===== src/rtl/pong_game_logic_pkg.sv =====
// Shared geometry, speeds and state encoding for the Pong game-state engine.
// The renderer imports the same package so scene geometry cannot diverge.
package pong_game_logic_pkg;

    localparam int SCREEN_W     = 640;
    localparam int SCREEN_H     = 480;
    localparam int BALL_SIZE    = 8;
    localparam int PADDLE_W     = 8;
    localparam int PADDLE_H     = 64;
    localparam int PADDLE_L_X   = 16;
    localparam int PADDLE_R_X   = 616;
    localparam int BALL_SPEED   = 4;
    localparam int PADDLE_SPEED = 4;
    localparam int POINT_FRAMES = 60;
    localparam int WIN_SCORE    = 9;

    localparam int CNT_W = $clog2(POINT_FRAMES);

    typedef enum logic [1:0] {
        ST_SERVE     = 2'd0,
        ST_PLAY      = 2'd1,
        ST_POINT     = 2'd2,
        ST_GAME_OVER = 2'd3
    } game_state_t;

    localparam logic [9:0] BALL_CX      = 10'((SCREEN_W - BALL_SIZE) / 2);
    localparam logic [9:0] BALL_CY      = 10'((SCREEN_H - BALL_SIZE) / 2);
    localparam logic [9:0] PADDLE_CY    = 10'((SCREEN_H - PADDLE_H) / 2);
    localparam logic [9:0] PADDLE_MAX_Y = 10'(SCREEN_H - PADDLE_H);

    // Ball-motion thresholds, signed so a step past the left/top edge compares correctly.
    localparam logic signed [10:0] BALL_STEP  = 11'(BALL_SPEED);
    localparam logic signed [10:0] BALL_MAX_Y = 11'(SCREEN_H - BALL_SIZE);
    localparam logic signed [10:0] HIT_L_X    = 11'(PADDLE_L_X + PADDLE_W);
    localparam logic signed [10:0] HIT_R_X    = 11'(PADDLE_R_X - BALL_SIZE);
    localparam logic signed [10:0] MISS_R_X   = 11'(SCREEN_W - BALL_SIZE);

    function automatic logic overlaps(input logic [9:0] ball_top, input logic [9:0] pad_top);
        logic [10:0] b;
        logic [10:0] p;
        b = {1'b0, ball_top};
        p = {1'b0, pad_top};
        return (b + 11'(BALL_SIZE) > p) && (b < p + 11'(PADDLE_H));
    endfunction

endpackage


===== src/rtl/pong_game_logic_paddle.sv =====
// One paddle: position register, up/down step per frame and clamp to the screen.
module pong_game_logic_paddle
    import pong_game_logic_pkg::*;
(
    input  logic       clk,
    input  logic       rst,
    input  logic       move_en,
    input  logic       center,
    input  logic       up,
    input  logic       dn,
    output logic [9:0] y
);

    localparam logic [9:0] STEP = 10'(PADDLE_SPEED);

    logic [9:0] y_d;

    always_comb begin
        y_d = y;
        if (center) begin
            y_d = PADDLE_CY;
        end else if (move_en && up && !dn) begin
            y_d = (y < STEP) ? 10'd0 : y - STEP;
        end else if (move_en && dn && !up) begin
            y_d = (y > PADDLE_MAX_Y - STEP) ? PADDLE_MAX_Y : y + STEP;
        end
    end

    always_ff @(posedge clk or posedge rst) begin
        if (rst) begin
            y <= PADDLE_CY;
        end else begin
            y <= y_d;
        end
    end

endmodule


===== src/rtl/pong_game_logic.sv =====
// Frame-rate Pong engine: ball motion, collisions, scoring and serve/point/game-over
// sequencing. Everything advances only on frame_tick; outputs hold for the whole frame.
module pong_game_logic
    import pong_game_logic_pkg::*;
(
    input  logic        clk,
    input  logic        rst,
    input  logic        frame_tick,
    input  logic        btn_l_up,
    input  logic        btn_l_dn,
    input  logic        btn_r_up,
    input  logic        btn_r_dn,
    input  logic        serve,
    output logic [9:0]  ball_x,
    output logic [9:0]  ball_y,
    output logic [9:0]  paddleL_y,
    output logic [9:0]  paddleR_y,
    output logic [3:0]  score_l,
    output logic [3:0]  score_r,
    output logic        game_over,
    output game_state_t state_dbg
);

    localparam logic [3:0]       WIN      = 4'(WIN_SCORE);
    localparam logic [CNT_W-1:0] CNT_LAST = CNT_W'(POINT_FRAMES - 1);

    game_state_t       state_q, state_d;
    logic [9:0]        ball_x_d, ball_y_d;
    logic              vx_pos, vx_pos_d, vy_pos, vy_pos_d;
    logic [CNT_W-1:0]  cnt_q, cnt_d;
    logic              scorer_left_q, scorer_left_d;
    logic [3:0]        score_l_d, score_r_d;
    logic signed [10:0] nx, ny;
    logic              hit_l, hit_r;
    logic              paddle_en, paddle_center;

    assign state_dbg     = state_q;
    assign paddle_en     = frame_tick && (state_q != ST_GAME_OVER);
    assign paddle_center = frame_tick && (state_q == ST_GAME_OVER) && serve;

    pong_game_logic_paddle u_paddle_l (
        .clk     (clk),
        .rst     (rst),
        .move_en (paddle_en),
        .center  (paddle_center),
        .up      (btn_l_up),
        .dn      (btn_l_dn),
        .y       (paddleL_y)
    );

    pong_game_logic_paddle u_paddle_r (
        .clk     (clk),
        .rst     (rst),
        .move_en (paddle_en),
        .center  (paddle_center),
        .up      (btn_r_up),
        .dn      (btn_r_dn),
        .y       (paddleR_y)
    );

    // Collisions use the pre-tick paddle positions, which are the current register values.
    always_comb begin
        nx    = $signed({1'b0, ball_x}) + (vx_pos ? BALL_STEP : -BALL_STEP);
        ny    = $signed({1'b0, ball_y}) + (vy_pos ? BALL_STEP : -BALL_STEP);
        hit_l = !vx_pos && (nx <= HIT_L_X) && (ball_x >= HIT_L_X[9:0])
                && overlaps(ball_y, paddleL_y);
        hit_r = vx_pos && (nx >= HIT_R_X) && (ball_x <= HIT_R_X[9:0])
                && overlaps(ball_y, paddleR_y);
    end

    always_comb begin
        state_d       = state_q;
        ball_x_d      = ball_x;
        ball_y_d      = ball_y;
        vx_pos_d      = vx_pos;
        vy_pos_d      = vy_pos;
        cnt_d         = cnt_q;
        scorer_left_d = scorer_left_q;
        score_l_d     = score_l;
        score_r_d     = score_r;
        if (frame_tick) begin
            case (state_q)
                ST_SERVE: begin
                    if (serve) state_d = ST_PLAY;
                end
                ST_PLAY: begin
                    if (ny <= 11'sd0) begin
                        ball_y_d = 10'd0;
                        vy_pos_d = 1'b1;
                    end else if (ny >= BALL_MAX_Y) begin
                        ball_y_d = BALL_MAX_Y[9:0];
                        vy_pos_d = 1'b0;
                    end else begin
                        ball_y_d = ny[9:0];
                    end
                    // A miss also fixes the next serve direction: toward the player who lost.
                    if (hit_l) begin
                        ball_x_d = HIT_L_X[9:0];
                        vx_pos_d = 1'b1;
                    end else if (hit_r) begin
                        ball_x_d = HIT_R_X[9:0];
                        vx_pos_d = 1'b0;
                    end else if (nx <= 11'sd0) begin
                        ball_x_d      = 10'd0;
                        vx_pos_d      = 1'b0;
                        score_r_d     = (score_r == WIN) ? score_r : score_r + 4'd1;
                        scorer_left_d = 1'b0;
                        cnt_d         = '0;
                        state_d       = ST_POINT;
                    end else if (nx >= MISS_R_X) begin
                        ball_x_d      = MISS_R_X[9:0];
                        vx_pos_d      = 1'b1;
                        score_l_d     = (score_l == WIN) ? score_l : score_l + 4'd1;
                        scorer_left_d = 1'b1;
                        cnt_d         = '0;
                        state_d       = ST_POINT;
                    end else begin
                        ball_x_d = nx[9:0];
                    end
                end
                ST_POINT: begin
                    if (cnt_q == CNT_LAST) begin
                        cnt_d = '0;
                        if ((scorer_left_q ? score_l : score_r) == WIN) begin
                            state_d = ST_GAME_OVER;
                        end else begin
                            ball_x_d = BALL_CX;
                            ball_y_d = BALL_CY;
                            state_d  = ST_SERVE;
                        end
                    end else begin
                        cnt_d = cnt_q + 1'b1;
                    end
                end
                ST_GAME_OVER: begin
                    if (serve) begin
                        score_l_d = 4'd0;
                        score_r_d = 4'd0;
                        ball_x_d  = BALL_CX;
                        ball_y_d  = BALL_CY;
                        vx_pos_d  = 1'b1;
                        state_d   = ST_SERVE;
                    end
                end
                default: state_d = ST_SERVE;
            endcase
        end
    end

    always_ff @(posedge clk or posedge rst) begin
        if (rst) begin
            state_q       <= ST_SERVE;
            ball_x        <= BALL_CX;
            ball_y        <= BALL_CY;
            vx_pos        <= 1'b1;
            vy_pos        <= 1'b1;
            cnt_q         <= '0;
            scorer_left_q <= 1'b0;
            score_l       <= 4'd0;
            score_r       <= 4'd0;
            game_over     <= 1'b0;
        end else begin
            state_q       <= state_d;
            ball_x        <= ball_x_d;
            ball_y        <= ball_y_d;
            vx_pos        <= vx_pos_d;
            vy_pos        <= vy_pos_d;
            cnt_q         <= cnt_d;
            scorer_left_q <= scorer_left_d;
            score_l       <= score_l_d;
            score_r       <= score_r_d;
            game_over     <= (state_d == ST_GAME_OVER);
        end
    end

endmodule

===== config.mk =====
export PLATFORM = asap7
export DESIGN_NAME = pong_game_logic
export DESIGN_NICKNAME = d
export VERILOG_FILES = /design/src/rtl/pong_game_logic_pkg.sv /design/src/rtl/pong_game_logic_paddle.sv /design/src/rtl/pong_game_logic.sv
export SDC_FILE = /design/constraint.sdc
export NUM_CORES = 1
export LEC_CHECK = 0
export BUFFER_PORTS_ARGS = -buffer_cell BUFx2_ASAP7_75t_R
export CAP_MARGIN = 20
export CORE_MARGIN = 1.2
export CORE_UTILIZATION = 25
export CORNER = TC
export DETAILED_ROUTE_END_ITERATION = 12
export PLACE_DENSITY_LB_ADDON = 0.08
export SLEW_MARGIN = 30
export SYNTH_ARGS = -nofsm -noshare
export SYNTH_HDL_FRONTEND = slang
export SYNTH_SLANG_ARGS = --single-unit

===== constraint.sdc =====
# times in ps, capacitances in fF
create_clock -name clk -period 580 [get_ports clk]
set_input_delay 58 -clock clk [delete_from_list [all_inputs] [get_ports clk]]
set_output_delay 58 -clock clk [all_outputs]
set_load 1 [all_outputs]

# Yosys cells after proc, flatten, opt, wreduce, memory -nomap -nowiden
# Cells that the tools add are included.
# totals
register_bits	60
in_bits	8
wordCells	165
# op_classes
order_cmp	16
bitwise	2
mux	63
add_sub_neg	12
eq_ne	21
reduce_logical	39
# op_table
op	n
10-bit two-way mux	22
10-bit one-hot mux with 3 select lines	2
4-bit two-way mux	11
6-bit two-way mux	5
10-bit by 7-bit adder with 11-bit output, second input constant	2
11-bit adder	2
11-bit >= comparator, second input constant	2
11-bit by 10-bit > comparator with 1-bit output	2
11-bit by 1-bit less-or-equal comparator with 1-bit output, second input constant	2
10-bit by 11-bit < comparator with 1-bit output	2
11-bit two-way mux	2
2-bit inequality test, second input constant	11
10-bit by 3-bit adder with 10-bit output, second input constant	2
10-bit by 9-bit > comparator with 1-bit output, second input constant	2
10-bit by 3-bit < comparator with 1-bit output, second input constant	2
10-bit by 3-bit subtractor with 10-bit output, second input constant	2
1-bit logical AND	19
2-bit two-way mux	9
4-bit one-hot mux with 2 select lines	2
5-bit AND reduction	3
4-bit equality test, second input constant	3
6-bit one-hot mux with 2 select lines	1
10-bit by 4-bit adder with 11-bit output, second input constant	1
11-bit by 10-bit >= comparator with 1-bit output, second input constant	1
22 further kinds	41

# Longest topological paths before layout
# Gate-level depths: netlist of run 1.
# depth
ltp_word	11
ltp_mapped	17
depth_no_buf	16

# Cells and area by module
# From an unflattened synthesis of run 1, not the netlist that was laid out.
# unflattened
cells_unflattened	660
hier_area_um2	79.665
# by_module_without_submodules
mod	n_inst	seq_area_each_um2	area_each_um2	cells_per_inst
pong_game_logic	1	13.268	56.177	465
pong_game_logic_paddle at u_paddle_r	1	3.033	11.839	97
pong_game_logic_paddle at u_paddle_l	1	3.033	11.649	98

# Worst setup path before layout of run 1
# OpenSTA, ideal clock, no wires.
# synth_path
path_type	register to register
startpoint	register ball_y[3]
endpoint	register ball_y[3]
arrival_time_ps	539.0
n_path_buf	1
setup_slack_ps	12.7
stages_incl_launch_ff	18
t_required_ps	551.7
synth_period_minus_slack_ps	567.3
setup_ps	28.3
path_cell_list	DFFASRHQNx1 BUFx2 INVx1 FAx1 INVx1 OA21x2 AO21x1 FAx1 INVx1 FAx1 XNOR2x2 XNOR2x2 INVx1 OR4x1 NAND2x1 INVx1 AO21x1 AOI22x1
# synth_via
elab_chain_len	5
# synth_lines
element	line_no	text
start, declared	pong_game_logic.sv:15	output logic [9:0] ball_y,
start signal, assigned	pong_game_logic.sv:165	ball_y <= ball_y_d;
11-bit adder *	pong_game_logic.sv:64	ny = $signed({1'b0, ball_y}) + (vy_pos ? BALL_STEP : -BALL_STEP);
11-bit by 10-bit >= comparator with 1-bit output	pong_game_logic.sv:90	end else if (ny >= BALL_MAX_Y) begin
10-bit two-way mux	pong_game_logic.sv:90	
10-bit two-way mux *	pong_game_logic.sv:87	if (ny <= 11'sd0) begin
10-bit one-hot mux with 3 select lines *	pong_game_logic.sv:82	case (state_q)
# Every way passes the cells marked *; elsewhere a longest branch is shown, timed or not.
# A chain may end at the register's enable or synchronous reset.

# Final worst setup path of run 1
# layout_path
startpoint	register ball_y[3]
endpoint	register ball_y[4]
# The elaborated chain is that of the path after synthesis.

==> results.md, run 1 <==
- The internal power of the cells is 0.000472 W.
- The number of buffers inserted by port buffering is 49.
- The terminus of the critical flop-to-flop path is ball_y[4]$_DFFE_PP0P_.
- The die is 19.4 um tall.
- The post-synthesis async set-or-reset flop share is 100%.
- The power after layout is 0.000911 W.
- The max-capacitance violation count is 0.
- Per report_power, the sequential group accounts for 24.1% of the total.
- Sorting the synthesized cells by how often they occur yields 70 x INVx1_ASAP7_75t_R, 61 x AO21x1_ASAP7_75t_R, 51 x DFFASRHQNx1_ASAP7_75t_R.
- For the final database, setup skew stands at 5.79 ps.
- The largest net degree at the start of global routing is 37.
- By area the synthesized netlist is led by DFFASRHQNx1_ASAP7_75t_R 27%, AO21x1_ASAP7_75t_R 7.4%, XNOR2x2_ASAP7_75t_R 5.1%.
- The critical path's slowest cell is DFFASRHQNx1_ASAP7_75t_R.
- Net switching is 48.2% of the power.
- Using the TritonRoute via totals, the vias-per-cell ratio works out to 7.38.
- The total vias in the final route is 5877.
- The sequential share of the synthesized area is 26.7%.
- The buffer levels on the longest clock path is 2.
- Setup repair after global routing left no endpoint under its margin.
- CTS saw 51 sinks.
- Walking the worst path, the cells encountered are INVx1 > FAx1 > INVx1 > OA21x2 > AO21x1 > FAx1 > INVx1 > FAx1 > XNOR2x2 > XNOR2x2 > INVx1 > OR4x1 > NAND2x1 > INVx1 > OAI21x1 > AO32x1.
- Buffers inserted during clock tree synthesis total 5.
- For this run, the number of Yosys warnings is 1.
- The number of setup buffers added after CTS is 0.
- The max-slew violation count is 0.
- The via count of the first global-routing pass is 5415.
- The average instance area after synthesis is 0.122 um^2.
- The data arrival time of the critical path is 576 ps.
- The die area is 377 um^2.
- The analysis attributes to net switching a power of 0.000439 W.
- The number of inserted filler cells in the final layout is 1420.
- The area growth from synthesis to final layout is 11.3%.
- The number of endpoints failing setup at the final stage is 0.
- The cell count after synthesis is 592.
- The final standard cell count with taps included and fillers excluded is 796.
- The count of H-tree levels built during CTS is 2.
- The critical path's largest stage delay is 65 ps.
- The setup path with the least slack is of type flip-flop to flip-flop.
- The nature of the critical path endpoint is a flip-flop.
- The design area is 80.7 um^2.
- After detailed placement, the total cell area comes to 79.6 um^2.
- The area of the core is 284 um^2.
- Summed over all cells, the static leakage comes to 58.7 nW.
- The repair_antennas step left the layout with diodes totalling 0.
- Global routing finished with a remaining overflow of 0.
- The unique cell type count in the Yosys netlist is 42.
- The wire length of the first global-routing pass is 3.00 mm.
- The pre-antenna-repair detailed-routing pass consisted of 3 iterations.
- Timing would allow up to 1890 MHz.
- The worst path setup slack after routing is 50.0 ps.
- For the pin with the worst max-slew slack, the measured transition is 197 ps.
- The hold buffer count at cts is 0.
- The routed length per instance is 2.46 um.
- The most numerous cell on the critical path is INVx1_ASAP7_75t_R.
- In this run the critical register-to-register path is launched from ball_y[3]$_DFFE_PP1P_.
- The antenna violation net count after detailed routing is 0.
- The starting utilization of the core area is 25.5%.
- The type of the most critical hold path is input pin to asynchronous set/reset pin.
- The worst register-to-register path has a setup slack of 50 ps.
- Summed over its instances, the top area cell type makes up 26.7% of the synthesized netlist area.
- Summed over all layers, the routed wires come to 1.96 mm.
- In this run, synthesis produced a sequential element count of 51.
- The number of cells on the worst reg-to-reg path is 16.
- Among all flip-flop cells after synthesis, the most frequent one is DFFASRHQNx1_ASAP7_75t_R.
- The final critical path takes up 91.4% of the cycle.
- The clock period minus worst slack is 530 ps.
- The worst-case IR drop observed on VDD is 0.00204 V.
- After detailed routing, the number of remaining DRC violations is 0.
- After clock tree synthesis, the clock-pin slew on the worst setup and hold paths is 34 ps.
- The launching element type of the critical path is a flip-flop.
- Broken down by cell family, the worst path's largest delay share belongs to adder cells.
- The buffer and inverter count on the worst path is 5.
- The worst-skew pair later-pin latency is 64 ps.
- Per report_power, the clock group accounts for 6.9% of the total.
- For this run, the post-layout net count is 684.
- The maximum fanout along the worst path is 5.
- The accumulated negative setup slack is 0 ps.
- The worst-case setup slack after placement is 52.3 ps.
- The combined global-route utilization of all metal layers is 6.20%.
- The mapped cell area is 72.5 um^2.
- The I/O pin total is 59.
- For this design the ratio of total power to cell area is 11300 mW/mm^2.
- Yosys instantiated no cell more often than INVx1_ASAP7_75t_R.
- The post-cts gate resize count is 0.
- The die is 19.4 um wide.
- The share of final-layout standard cells stronger than drive strength 1 is 29.5%.
- Routability-driven placement finished with a final weighted congestion of 0.557.
- The total count of hold-check failures in the final report is 0.
- The required time at the endpoint of the critical path is 626 ps.
- The first-iteration detailed-routing DRC count is 103.
- The relative slew slack is 38.5%.
- The site row count is 62.
- TritonCTS built the clock tree.
- The logic gate share of total power is 68.9%.
- The detailed placer's ending HPWL is 1.49 mm.
- The largest area contributor in the netlist is DFFASRHQNx1_ASAP7_75t_R.
- The root buffer cell chosen for the clock tree is BUFx4_ASAP7_75t_R.
- The flow ran to the end, and the final reports show no timing, DRC or antenna violations.
- The cell count after placement is 788.
## power by group through the flow
| stage | logic (W) | registers [W] | clock network, W |
|---|---|---|---|
| after floorplan | 0.000586 | 0.000176 | 0 |
| after global placement | 0.000630 | 0.000224 | 0 |
| after detailed placement | 0.000631 | 0.000224 | 0 |
| after CTS | 0.000633 | 0.000220 | 0.0000655 |
| after global routing | 0.000664 | 0.000226 | 0.0000690 |
| final | 0.000628 | 0.000220 | 0.0000631 |
## stage by stage
step,hold slack [ps],util (%)
detailed placement,67.4,28.1
finish,29.7,28.4
global placement,68.1,28.1
CTS,33.1,28.4
floorplan,63.3,-
global route,31.7,28.4
## cell type report
cell class              count  area (um^2)  area share, %
inverters                  71         3.13           3.89
repair buffers             64         4.88           6.05
clock inverters             3        0.539          0.669
clock buffers               5        0.510          0.632
multi-input cells         418         46.0           57.1
flip-flops and latches     51         19.3           24.0
well taps                 124         3.62           4.48
tie cells                  60         2.62           3.25
## per-layer routing
metal / GRT usage (%) / share of wire [%] / vias to the layer above / wire length [um]
M2: 14.1 / 41 / 3395 / 812
M6: 0 / 0 / 0 / 0
M7: 0 / 0 / - / 0
M4: 1.43 / 5.0 / 43 / 99
M5: 1.19 / 2.1 / 0 / 42
M3: 13.2 / 51 / 251 / 1010
M1: - / - / 2188 / -
## cells in the final DEF, fill, tap and decap left out, types with 10 or more instances in the layout
cell                     count
AND4x1_ASAP7_75t_R          14
OA21x2_ASAP7_75t_R          31
AOI21x1_ASAP7_75t_R         13
AOI22x1_ASAP7_75t_R         14
OR3x1_ASAP7_75t_R           21
BUFx3_ASAP7_75t_R           15
NAND2x1_ASAP7_75t_R         37
AO32x1_ASAP7_75t_R          14
OA211x2_ASAP7_75t_R         17
BUFx2_ASAP7_75t_R           49
NOR2x1_ASAP7_75t_R          25
OR4x1_ASAP7_75t_R           10
AND2x2_ASAP7_75t_R          19
AND3x1_ASAP7_75t_R          19
XNOR2x2_ASAP7_75t_R         23
INVx1_ASAP7_75t_R           69
OR2x2_ASAP7_75t_R           12
TIEHIx1_ASAP7_75t_R         51
OAI21x1_ASAP7_75t_R         16
AO21x1_ASAP7_75t_R          61
AND5x1_ASAP7_75t_R          11
DFFASRHQNx1_ASAP7_75t_R     51
## worst max path at each step
stage / startpoint / endpoint / slack, ps / cells after the start
4_1_cts: ball_y[3]$_DFFE_PP1P_ / ball_y[4]$_DFFE_PP0P_ / 50 / 16
5_1_grt: ball_y[3]$_DFFE_PP1P_ / ball_y[4]$_DFFE_PP0P_ / 28 / 16
3_3_place_gp: ball_y[3]$_DFFE_PP1P_ / ball_y[3]$_DFFE_PP1P_ / 57 / 16
3_5_place_dp: ball_y[3]$_DFFE_PP1P_ / ball_y[3]$_DFFE_PP1P_ / 52 / 16
6_report: ball_y[3]$_DFFE_PP1P_ / ball_y[4]$_DFFE_PP0P_ / 50 / 16
2_1_floorplan: ball_y[3]$_DFFE_PP1P_ / ball_y[3]$_DFFE_PP1P_ / 13 / 17
## state kept, by name, summed over array words and instances (netlist names)
signal	count
state_dbg	2
u_paddle_l.y	8
u_paddle_r.y	8
scorer_left_q	1
score_r	4
cnt_q	6
vx_pos	1
score_l	4
vy_pos	1
game_over	1
ball_x	8
ball_y	7
## cells by family after synthesis
family                     share of synthesized area, %
and+or+nand+nor                                    24.0
xor gates and xnor gates                           6.88
AOI/OAI and AO/OA                                  30.4
adders and majority gates                          2.31
buffers and inverters                              9.68
other                                             0.121
DFF                                                26.7
Power figures use the tool's default switching activity.
==> inputs of run 2 (changes only) <==
ABC_CLOCK_PERIOD_IN_PS = 675   (was default)
clock period = 675 ps   (was 580 ps; I/O delays follow)
==> results.md, run 2 (synthesized netlist as in run 1, its figures left out) <==
- Run status: finished, final reports clean (unchanged).
- The number of setup buffers added after CTS was 0 (unchanged).
- The max-capacitance violation count is 0 (unchanged).
- The launch point of the critical path is ball_y[2]$_DFFE_PP1P_ (was ball_y[3]$_DFFE_PP1P_).
- The buffer and inverter count on the worst path is 5 (unchanged).
- The destination of the critical timing path is ball_y[3]$_DFFE_PP1P_ (was ball_y[4]$_DFFE_PP0P_).
- The area growth from synthesis to final layout is 10.1% (was 11.3%).
- The worst-case clock skew is 5.34 ps (was 5.79 ps).
- The antenna diode count came to 0 (unchanged).
- The number of buffers created by CTS came to 5 (unchanged).
- The worst-skew pair later-pin latency is 64 ps (about the same).
- The wire length the detailed router placed on M2 is 826 um (was 812 um).
- The post-CTS clock slew at the launch and capture registers of the worst setup and hold paths is 36 ps (was 34 ps).
- The maximum fanout along the worst path is 6 (was 5).
- The launching element type of the critical path is a flip-flop (unchanged).
- The worst-case setup slack after placement is 113 ps (was 52.3 ps).
- The buffer levels on the longest clock path is 2 (unchanged).
- The critical path's slowest cell is DFFASRHQNx1_ASAP7_75t_R (unchanged).
- The critical path's largest stage delay came to 83 ps (was 65 ps).
- Top flop regs: ball_x x8, u_paddle_l.y x8, u_paddle_r.y x8 (unchanged).
- RSZ-0062 raised after global routing: false (unchanged).
- The number of inserted filler cells in the final layout was 1386 (was 1420).
- The maximum VDD drop is 0.00165 V (was 0.00204 V).
- The largest net degree at the start of global routing is 27 (was 37).
- The final-stage net count is 676 (was 684).
- The die area is 377 um^2 (unchanged).
- The worst hold-check slack is 19.2 ps (was 29.7 ps).
- The count of H-tree levels built during CTS is 2 (unchanged).
- The root buffer selected by CTS is BUFx4_ASAP7_75t_R (unchanged).
- The hold buffer count at cts is 0 (unchanged).
- The routed via count divided by cell count is 7.34 (was 7.38).
- The most common library cell in the layout ignoring fill and taps is INVx1_ASAP7_75t_R (unchanged).
- The wire length of the first global-routing pass is 2.99 mm (was 3.00 mm).
- The detailed placer's ending HPWL came to 1.48 mm (was 1.49 mm).
- The via count of the first global-routing pass is 5262 (was 5415).
- The combined global-route utilization of all metal layers is 6.14% (was 6.20%).
- The achievable clock frequency is 1770 MHz (was 1890 MHz).
- The die width came to 19.4 um (unchanged).
- The post-cts gate resize count is 0 (unchanged).
- The most numerous cell on the critical path is INVx1_ASAP7_75t_R (unchanged).
- The type of the most critical hold path is input pin to asynchronous set/reset pin (unchanged).
- The number of cells on the worst reg-to-reg path is 16 (unchanged).
- The number of remaining DRC errors is 0 (unchanged).
- The routed wire length on M3 came to 986 um (was 1.01 mm).
- The minimum setup slack among reg-to-reg paths is 111 ps (was 50 ps).
- The area of the core came to 284 um^2 (unchanged).
- The share of final-layout standard cells stronger than drive strength 1 is 28.6% (was 29.5%).
- The I/O pin total came to 59 (unchanged).
- The total count of hold-check failures in the final report was 0 (unchanged).
- The ratio of total power to cell area is 9750 mW/mm^2 (was 11300 mW/mm^2).
- The first-iteration detailed-routing DRC count is 125 (was 103).
- The total vias in the final route was 5787 (was 5877).
- The vertical extent of the die came to 19.4 um (unchanged).
- The site row count is 62 (unchanged).
- The final period utilization was 83.5% (was 91.4%).
- The antenna violation net count after detailed routing is 0 (unchanged).
- Commonest cells after routing, fill and taps aside: 69 x INVx1_ASAP7_75t_R, 61 x AO21x1_ASAP7_75t_R, 51 x DFFASRHQNx1_ASAP7_75t_R, 51 x TIEHIx1_ASAP7_75t_R, 49 x BUFx2_ASAP7_75t_R (unchanged).
- The clock tree from TritonCTS is done (unchanged).
- Crit-path cells: INVx1 > FAx1 > INVx1 > OA21x2 > AO21x1 > FAx1 > INVx1 > FAx1 > XNOR2x2 > XNOR2x2 > INVx1 > OR4x1 > NAND2x1 > INVx1 > AO21x1 > AOI22x1 (was INVx1 > FAx1 > INVx1 > OA21x2 > AO21x1 > FAx1 > INVx1 > FAx1 > XNOR2x2 > XNOR2x2 > INVx1 > OR4x1 > NAND2x1 > INVx1 > OAI21x1 > AO32x1).
- The data arrival time of the critical path is 611 ps (was 576 ps).
- The reg-to-reg startpoint is ball_y[2]$_DFFE_PP1P_ (was ball_y[3]$_DFFE_PP1P_).
- The terminus of the critical flop-to-flop path is ball_y[3]$_DFFE_PP1P_ (was ball_y[4]$_DFFE_PP0P_).
- The kind of cell with the highest combined delay on the critical path is buffers and inverters (was adder cells).
- The number of endpoints failing setup at the final stage came to 0 (unchanged).
- The accumulated negative setup slack is 0 ps (unchanged).
- The clock period minus worst slack is 564 ps (was 530 ps).
- The worst path setup slack after routing is 111 ps (was 50.0 ps).
- The routed length per instance is 2.49 um (was 2.46 um).
- The routed length on M4 is 94 um (was 99 um).
- The number of iterations in the first detailed-routing pass was 4 (was 3).
- The nature of the critical path endpoint is a flip-flop (unchanged).
- The aggregate global routing overflow is 0 (unchanged).
- The number of buffers inserted by port buffering came to 49 (unchanged).
- The starting utilization of the core area came to 25.5% (unchanged).
- The slew at the pin closest to its max-slew limit is 205 ps (was 197 ps).
- The relative slew slack is 36.1% (was 38.5%).
- The leakage dissipation was 57.5 nW (was 58.7 nW).
- The final wirelength is 1.96 mm (about the same).
- The required time at the endpoint of the critical path is 722 ps (was 626 ps).
- The class of the most critical setup path is flip-flop to flip-flop (unchanged).
- The logic depth of the worst setup path including buffers came to 16 (unchanged).
- The max-slew violation count is 0 (unchanged).
- The weighted congestion at the end of routability-driven global placement was 0.543 (was 0.557).
- The number of clock sinks is 51 (unchanged).
## run 2: cell types whose count changed in the layout (fill, tap and decap cells not counted)
cell	previous run	this run
INVx6_ASAP7_75t_R	1	0
BUFx3_ASAP7_75t_R	15	7
INVx8_ASAP7_75t_R	0	1
CKINVDCx5p33_ASAP7_75t_R	1	0
INVx4_ASAP7_75t_R	0	1
## run 2: how the worst min path moves through the flow
stage	startpoint	end	slack, ps	cells after the start
2_1_floorplan	scorer_left_q$_DFFE_PP0P_	scorer_left_q$_DFFE_PP0P_	63	1
3_5_place_dp	scorer_left_q$_DFFE_PP0P_	scorer_left_q$_DFFE_PP0P_	66	1
6_report	rst	u_paddle_l.y[3]$_DFFE_PP0P_	19	2
4_1_cts	rst	u_paddle_l.y[3]$_DFFE_PP0P_	22	2
3_3_place_gp	scorer_left_q$_DFFE_PP0P_	scorer_left_q$_DFFE_PP0P_	67	1
5_1_grt	rst	u_paddle_l.y[3]$_DFFE_PP0P_	20	2
## run 2: layout make-up
type | count | area, um^2 | share of cell area (%)
Clock buffer | 5 | 0.510 | 0.640
Tie cell | 60 | 2.62 | 3.29
Timing Repair Buffer | 56 | 4.18 | 5.24
Multi-Input combinational cell | 418 | 46.0 | 57.7
Sequential cell | 51 | 19.3 | 24.2
Tap cell | 124 | 3.62 | 4.53
Inverter | 71 | 3.13 | 3.93
Clock inverter | 3 | 0.335 | 0.420
## run 2: power breakdown
group | internal (W) | switching (W)
clock | 0.0000167 | 0.0000371
sequential | 0.000124 | 0.0000700
combinational | 0.000259 | 0.000271
## run 2: through the flow
step                      total power [W]  utilization, %  std cells  area [um^2]
after floorplan                  0.000655               -        650         75.0
after global routing             0.000817            28.1        788         79.8
after detailed placement         0.000728            27.8        780         78.9
after CTS                        0.000784            28.1        788         79.8
final                            0.000778            28.1        788         79.8
after global placement           0.000729            27.8        780         78.9
## run 2: metal layers
layer / vias to the layer above / GRT usage, % / part of all wire, %
M5: 0 / 1.45 / 2.7
M1: 2172 / - / -
M7: - / 0 / 0
M3: 237 / 12.8 / 50
M2: 3328 / 13.9 / 42
M6: 0 / 0 / 0
M4: 50 / 1.49 / 4.8
==> inputs of run 3 (changes only) <==
ABC_AREA = 1   (was default)
ABC_CLOCK_PERIOD_IN_PS = 570   (was 675)
clock period = 570 ps   (was 675 ps; I/O delays follow)
==> results.md, run 3 <==
- The aggregate global routing overflow was 0 (unchanged).
- The area fraction in compound gates after synthesis is 25.5% (was 30.4%).
- The class of the most critical setup path is flip-flop to flip-flop (unchanged).
- The I/O pin total is 59 (unchanged).
- The required time at the endpoint of the critical path is 611 ps (was 722 ps).
- The data arrival time of the critical path is 541 ps (was 611 ps).
- The kind of cell with the highest combined delay on the critical path is simple AND/OR/NAND/NOR gates (was buffers and inverters).
- The logic gate share of total power came to 76.1% (was 68.1%).
- The ratio of total power to cell area was 13400 mW/mm^2 (was 9750 mW/mm^2).
- The nature of the critical path endpoint is a flip-flop (unchanged).
- The site row count is 64 (was 62).
- The antenna diode count is 0 (unchanged).
- The xor and xnor area share after synthesis came to 9.41% (was 6.88%).
- The via count of the first global-routing pass was 5489 (was 5262).
- The number of remaining DRC errors came to 0 (unchanged).
- The clock network fraction of design power was 5.4% (was 6.9%).
- The wire length of the first global-routing pass is 2.97 mm (was 2.99 mm).
- The post-synthesis share of cell area spent on and, or, nand and nor gates was 28.9% (was 24.0%).
- The relative slew slack is 57.9% (was 36.1%).
- The cell count after placement is 870 (was 780).
- The largest net degree at the start of global routing is 27 (unchanged).
- The routed length per instance is 2.18 um (was 2.49 um).
- The worst-case clock skew was 5.46 ps (was 5.34 ps).
- The average instance area after synthesis came to 0.117 um^2 (was 0.122 um^2).
- The die area is 399 um^2 (was 377 um^2).
- The slew at the pin closest to its max-slew limit is 135 ps (was 205 ps).
- The accumulated negative setup slack is 0 ps (unchanged).
- The routed length on M4 is 80 um (was 94 um).
- The clock period minus worst slack is 500 ps (was 564 ps).
- The internal power of the cells was 0.000548 W (was 0.000400 W).
- The critical path's largest stage delay is 73 ps (was 83 ps).
- The unique cell type count in the Yosys netlist came to 37 (was 42).
- The post-synthesis async set-or-reset flop share is 100% (unchanged).
- The wire length the detailed router placed on M2 is 843 um (was 826 um).
- The launching element type of the critical path was a flip-flop (unchanged).
- The type of the most critical hold path is input pin to asynchronous set/reset pin (unchanged).
- The leakage dissipation came to 65.2 nW (was 57.5 nW).
- The final wirelength came to 1.91 mm (was 1.96 mm).
- The count of H-tree levels built during CTS came to 2 (unchanged).
- The power share of the sequential group is 18.5% (was 25.0%).
- The buffer levels on the longest clock path is 2 (unchanged).
- The switching fraction of total power is 52.6% (was 48.5%).
- The max-slew violation count is 0 (unchanged).
- The achievable clock frequency is 2000 MHz (was 1770 MHz).
- The total count of hold-check failures in the final report is 0 (unchanged).
- The cell count after synthesis is 657 (was 592).
- The routed wire length on M3 was 918 um (was 986 um).
- The worst-skew pair later-pin latency is 63 ps (was 64 ps).
- The leading register cell type out of synthesis is DFFASRHQNx1_ASAP7_75t_R (unchanged).
- The clock tree from TritonCTS is done (unchanged).
- Most instantiated cells after synthesis: 98 x INVx1_ASAP7_75t_R, 71 x NOR2x1_ASAP7_75t_R, 64 x NAND2x1_ASAP7_75t_R (was 70 x INVx1_ASAP7_75t_R, 61 x AO21x1_ASAP7_75t_R, 51 x DFFASRHQNx1_ASAP7_75t_R).
- The buffer and inverter count on the worst path is 4 (was 5).
- The die width is 20.0 um (was 19.4 um).
- The destination of the critical timing path is ball_y[5]$_DFFE_PP1P_ (was ball_y[3]$_DFFE_PP1P_).
- The max-capacitance violation count is 0 (unchanged).
- The combinational family with the most area after synthesis is simple AND/OR/NAND/NOR gates (was compound AO/OA/AOI/OAI gates).
- The minimum setup slack among reg-to-reg paths is 70 ps (was 111 ps).
- The critical path's slowest cell was FAx1_ASAP7_75t_R (was DFFASRHQNx1_ASAP7_75t_R).
- The number of buffers inserted by port buffering came to 49 (unchanged).
- The launch point of the critical path is ball_y[3]$_DFFE_PP1P_ (was ball_y[2]$_DFFE_PP1P_).
- The post-synthesis register bit count is 51 (unchanged).
- The area share of the leading cell type in the synthesized netlist is 25.0% (was 26.7%).
- The final period utilization is 87.8% (was 83.5%).
- The most numerous cell on the critical path is INVx1_ASAP7_75t_R (unchanged).
- The root buffer selected by CTS is BUFx4_ASAP7_75t_R (unchanged).
- The routed via count divided by cell count was 6.61 (was 7.34).
- The maximum VDD drop was 0.00206 V (was 0.00165 V).
- The weighted congestion at the end of routability-driven global placement is 0.544 (was 0.543).
- The post-CTS clock slew at the launch and capture registers of the worst setup and hold paths came to 33 ps (was 36 ps).
- Largest cells by area after synthesis: DFFASRHQNx1_ASAP7_75t_R 25%, NOR2x1_ASAP7_75t_R 8.0%, XOR2x2_ASAP7_75t_R 7.9% (was DFFASRHQNx1_ASAP7_75t_R 27%, AO21x1_ASAP7_75t_R 7.4%, XNOR2x2_ASAP7_75t_R 5.1%).
- The logic depth of the worst setup path including buffers came to 15 (was 16).
- The number of setup buffers added after CTS is 0 (unchanged).
- RSZ-0062 raised after global routing: false (unchanged).
- The mapped cell area is 77.2 um^2 (was 72.5 um^2).
- Commonest cells after routing, fill and taps aside: 97 x INVx1_ASAP7_75t_R, 71 x NOR2x1_ASAP7_75t_R, 64 x NAND2x1_ASAP7_75t_R, 51 x DFFASRHQNx1_ASAP7_75t_R, 51 x TIEHIx1_ASAP7_75t_R (was 69 x INVx1_ASAP7_75t_R, 61 x AO21x1_ASAP7_75t_R, 51 x DFFASRHQNx1_ASAP7_75t_R, 51 x TIEHIx1_ASAP7_75t_R, 49 x BUFx2_ASAP7_75t_R).
- The switching power of the nets was 0.000608 W (was 0.000378 W).
- The terminus of the critical flop-to-flop path is ball_y[5]$_DFFE_PP1P_ (was ball_y[3]$_DFFE_PP1P_).
- The number of endpoints failing setup at the final stage is 0 (unchanged).
- The most common library cell in the layout ignoring fill and taps is INVx1_ASAP7_75t_R (unchanged).
- The combined global-route utilization of all metal layers was 5.74% (was 6.14%).
- The antenna violation net count after detailed routing is 0 (unchanged).
- The reg-to-reg startpoint is ball_y[3]$_DFFE_PP1P_ (was ball_y[2]$_DFFE_PP1P_).
- The largest area contributor in the netlist is DFFASRHQNx1_ASAP7_75t_R (unchanged).
- The hold buffer count at cts came to 0 (unchanged).
- The maximum fanout along the worst path is 5 (was 6).
- The worst hold-check slack is 15.1 ps (was 19.2 ps).
- The share of final-layout standard cells stronger than drive strength 1 was 27.5% (was 28.6%).
- The detailed placer's ending HPWL is 1.54 mm (was 1.48 mm).
- The vertical extent of the die is 20.0 um (was 19.4 um).
- The number of iterations in the first detailed-routing pass came to 3 (was 4).
- The area of the core is 302 um^2 (was 284 um^2).
- The post-synthesis share of cell area spent on full adders, half adders and majority gates is 1.49% (was 2.31%).
- The starting utilization of the core area is 25.5% (about the same).
- The sequential share of the synthesized area was 25.0% (was 26.7%).
- Top flop regs: ball_x x8, u_paddle_l.y x8, u_paddle_r.y x8 (unchanged).
- The first-iteration detailed-routing DRC count came to 89 (was 125).
- Crit-path cells: INVx1 > FAx1 > INVx1 > OR3x1 > OA21x2 > FAx1 > INVx1 > FAx1 > AND5x1 > AND3x1 > AO21x1 > INVx1 > AND2x2 > NAND2x1 > AOI22x1 (was INVx1 > FAx1 > INVx1 > OA21x2 > AO21x1 > FAx1 > INVx1 > FAx1 > XNOR2x2 > XNOR2x2 > INVx1 > OR4x1 > NAND2x1 > INVx1 > AO21x1 > AOI22x1).
- The final-stage net count is 762 (was 676).
- The final standard cell count with taps included and fillers excluded is 878 (was 788).
- The total vias in the final route is 5802 (was 5787).
- The number of warnings reported in the yosys synthesis log is 1 (unchanged).
- The post-cts gate resize count came to 0 (unchanged).
- The library cell with the highest instance count after synthesis is INVx1_ASAP7_75t_R (unchanged).
- The area growth from synthesis to final layout is 11.6% (was 10.1%).
- Run status: finished, final reports clean (unchanged).
- The number of cells on the worst reg-to-reg path was 15 (was 16).
- The number of buffers created by CTS came to 5 (unchanged).
- The number of clock sinks is 51 (unchanged).
## run 3: cell count changes after synthesis, moves of 13 or more
cell / delta
AND4x1_ASAP7_75t_R: -13
AOI21x1_ASAP7_75t_R: +13
NAND2x1_ASAP7_75t_R: +27
XNOR2x2_ASAP7_75t_R: -19
INVx1_ASAP7_75t_R: +28
NOR2x1_ASAP7_75t_R: +46
XOR2x2_ASAP7_75t_R: +31
BUFx2_ASAP7_75t_R: -24
AO21x1_ASAP7_75t_R: -13
OAI21x1_ASAP7_75t_R: +15
## run 3: worst min-delay path by stage
stage,start,to,cells past startpoint
finish,rst,score_r[3]$_DFFE_PP0P_,2
detailed placement,cnt_q[1]$_DFFE_PP0P_,cnt_q[1]$_DFFE_PP0P_,1
global placement,cnt_q[1]$_DFFE_PP0P_,cnt_q[1]$_DFFE_PP0P_,1
floorplan,cnt_q[1]$_DFFE_PP0P_,cnt_q[1]$_DFFE_PP0P_,1
global route,rst,score_r[3]$_DFFE_PP0P_,2
CTS,frame_tick,state_dbg[1]$_DFF_PP0_,3
## run 3: final cells by class
type / instances / area [um^2]
Timing Repair Buffer: 57 / 4.27
Clock inverter: 2 / 0.190
Multi-Input combinational cell: 465 / 50.3
Sequential cell: 51 / 19.3
Tap cell: 128 / 3.73
Fill cell: 1502 / 216
Inverter: 109 / 4.94
Clock buffer: 6 / 0.685
Tie cell: 60 / 2.62
## run 3: per-layer routing
metal	part of all wire, %	global-route usage, %	vias to the layer above
M1	-	-	2232
M2	44	13.8	3302
M3	48	11.4	222
M4	4.2	1.05	46
M5	3.6	1.52	0
M6	0	0	0
M7	0	0	-
## run 3: power by group through the flow
| stage | registers [W] | logic (W) | clock network [W] |
|---|---|---|---|
| floorplan | 0.000188 | 0.000796 | 0 |
| global placement | 0.000218 | 0.000889 | 0 |
| detailed placement | 0.000218 | 0.000887 | 0 |
| CTS | 0.000215 | 0.000890 | 0.0000659 |
| global route | 0.000218 | 0.000930 | 0.0000695 |
| finish | 0.000213 | 0.000879 | 0.0000629 |
## run 3: per-stage QoR
stage | setup WS [ps] | cell area (um^2) | power [W] | utilization [%]
floorplan | 64.6 | 79.7 | 0.000984 | -
global placement | 82.9 | 85.2 | 0.00111 | 28.2
detailed placement | 73.8 | 85.2 | 0.00110 | 28.2
CTS | 71.3 | 86.1 | 0.00117 | 28.5
global route | 50.5 | 86.1 | 0.00122 | 28.5
finish | 69.7 | 86.1 | 0.00116 | 28.5
## run 3: logic make-up (layout without fill, tap and decap cells)
kind of cell | count (synthesis) | count (layout)
AND/OR/NAND/NOR | 237 | 237
AO/OA/AOI/OAI | 177 | 177
buffers and inverters | 139 | 174
flip-flops | 51 | 51
XOR/XNOR | 45 | 45
adder cells (fa/ha/maj) | 6 | 6
other | 2 | 60
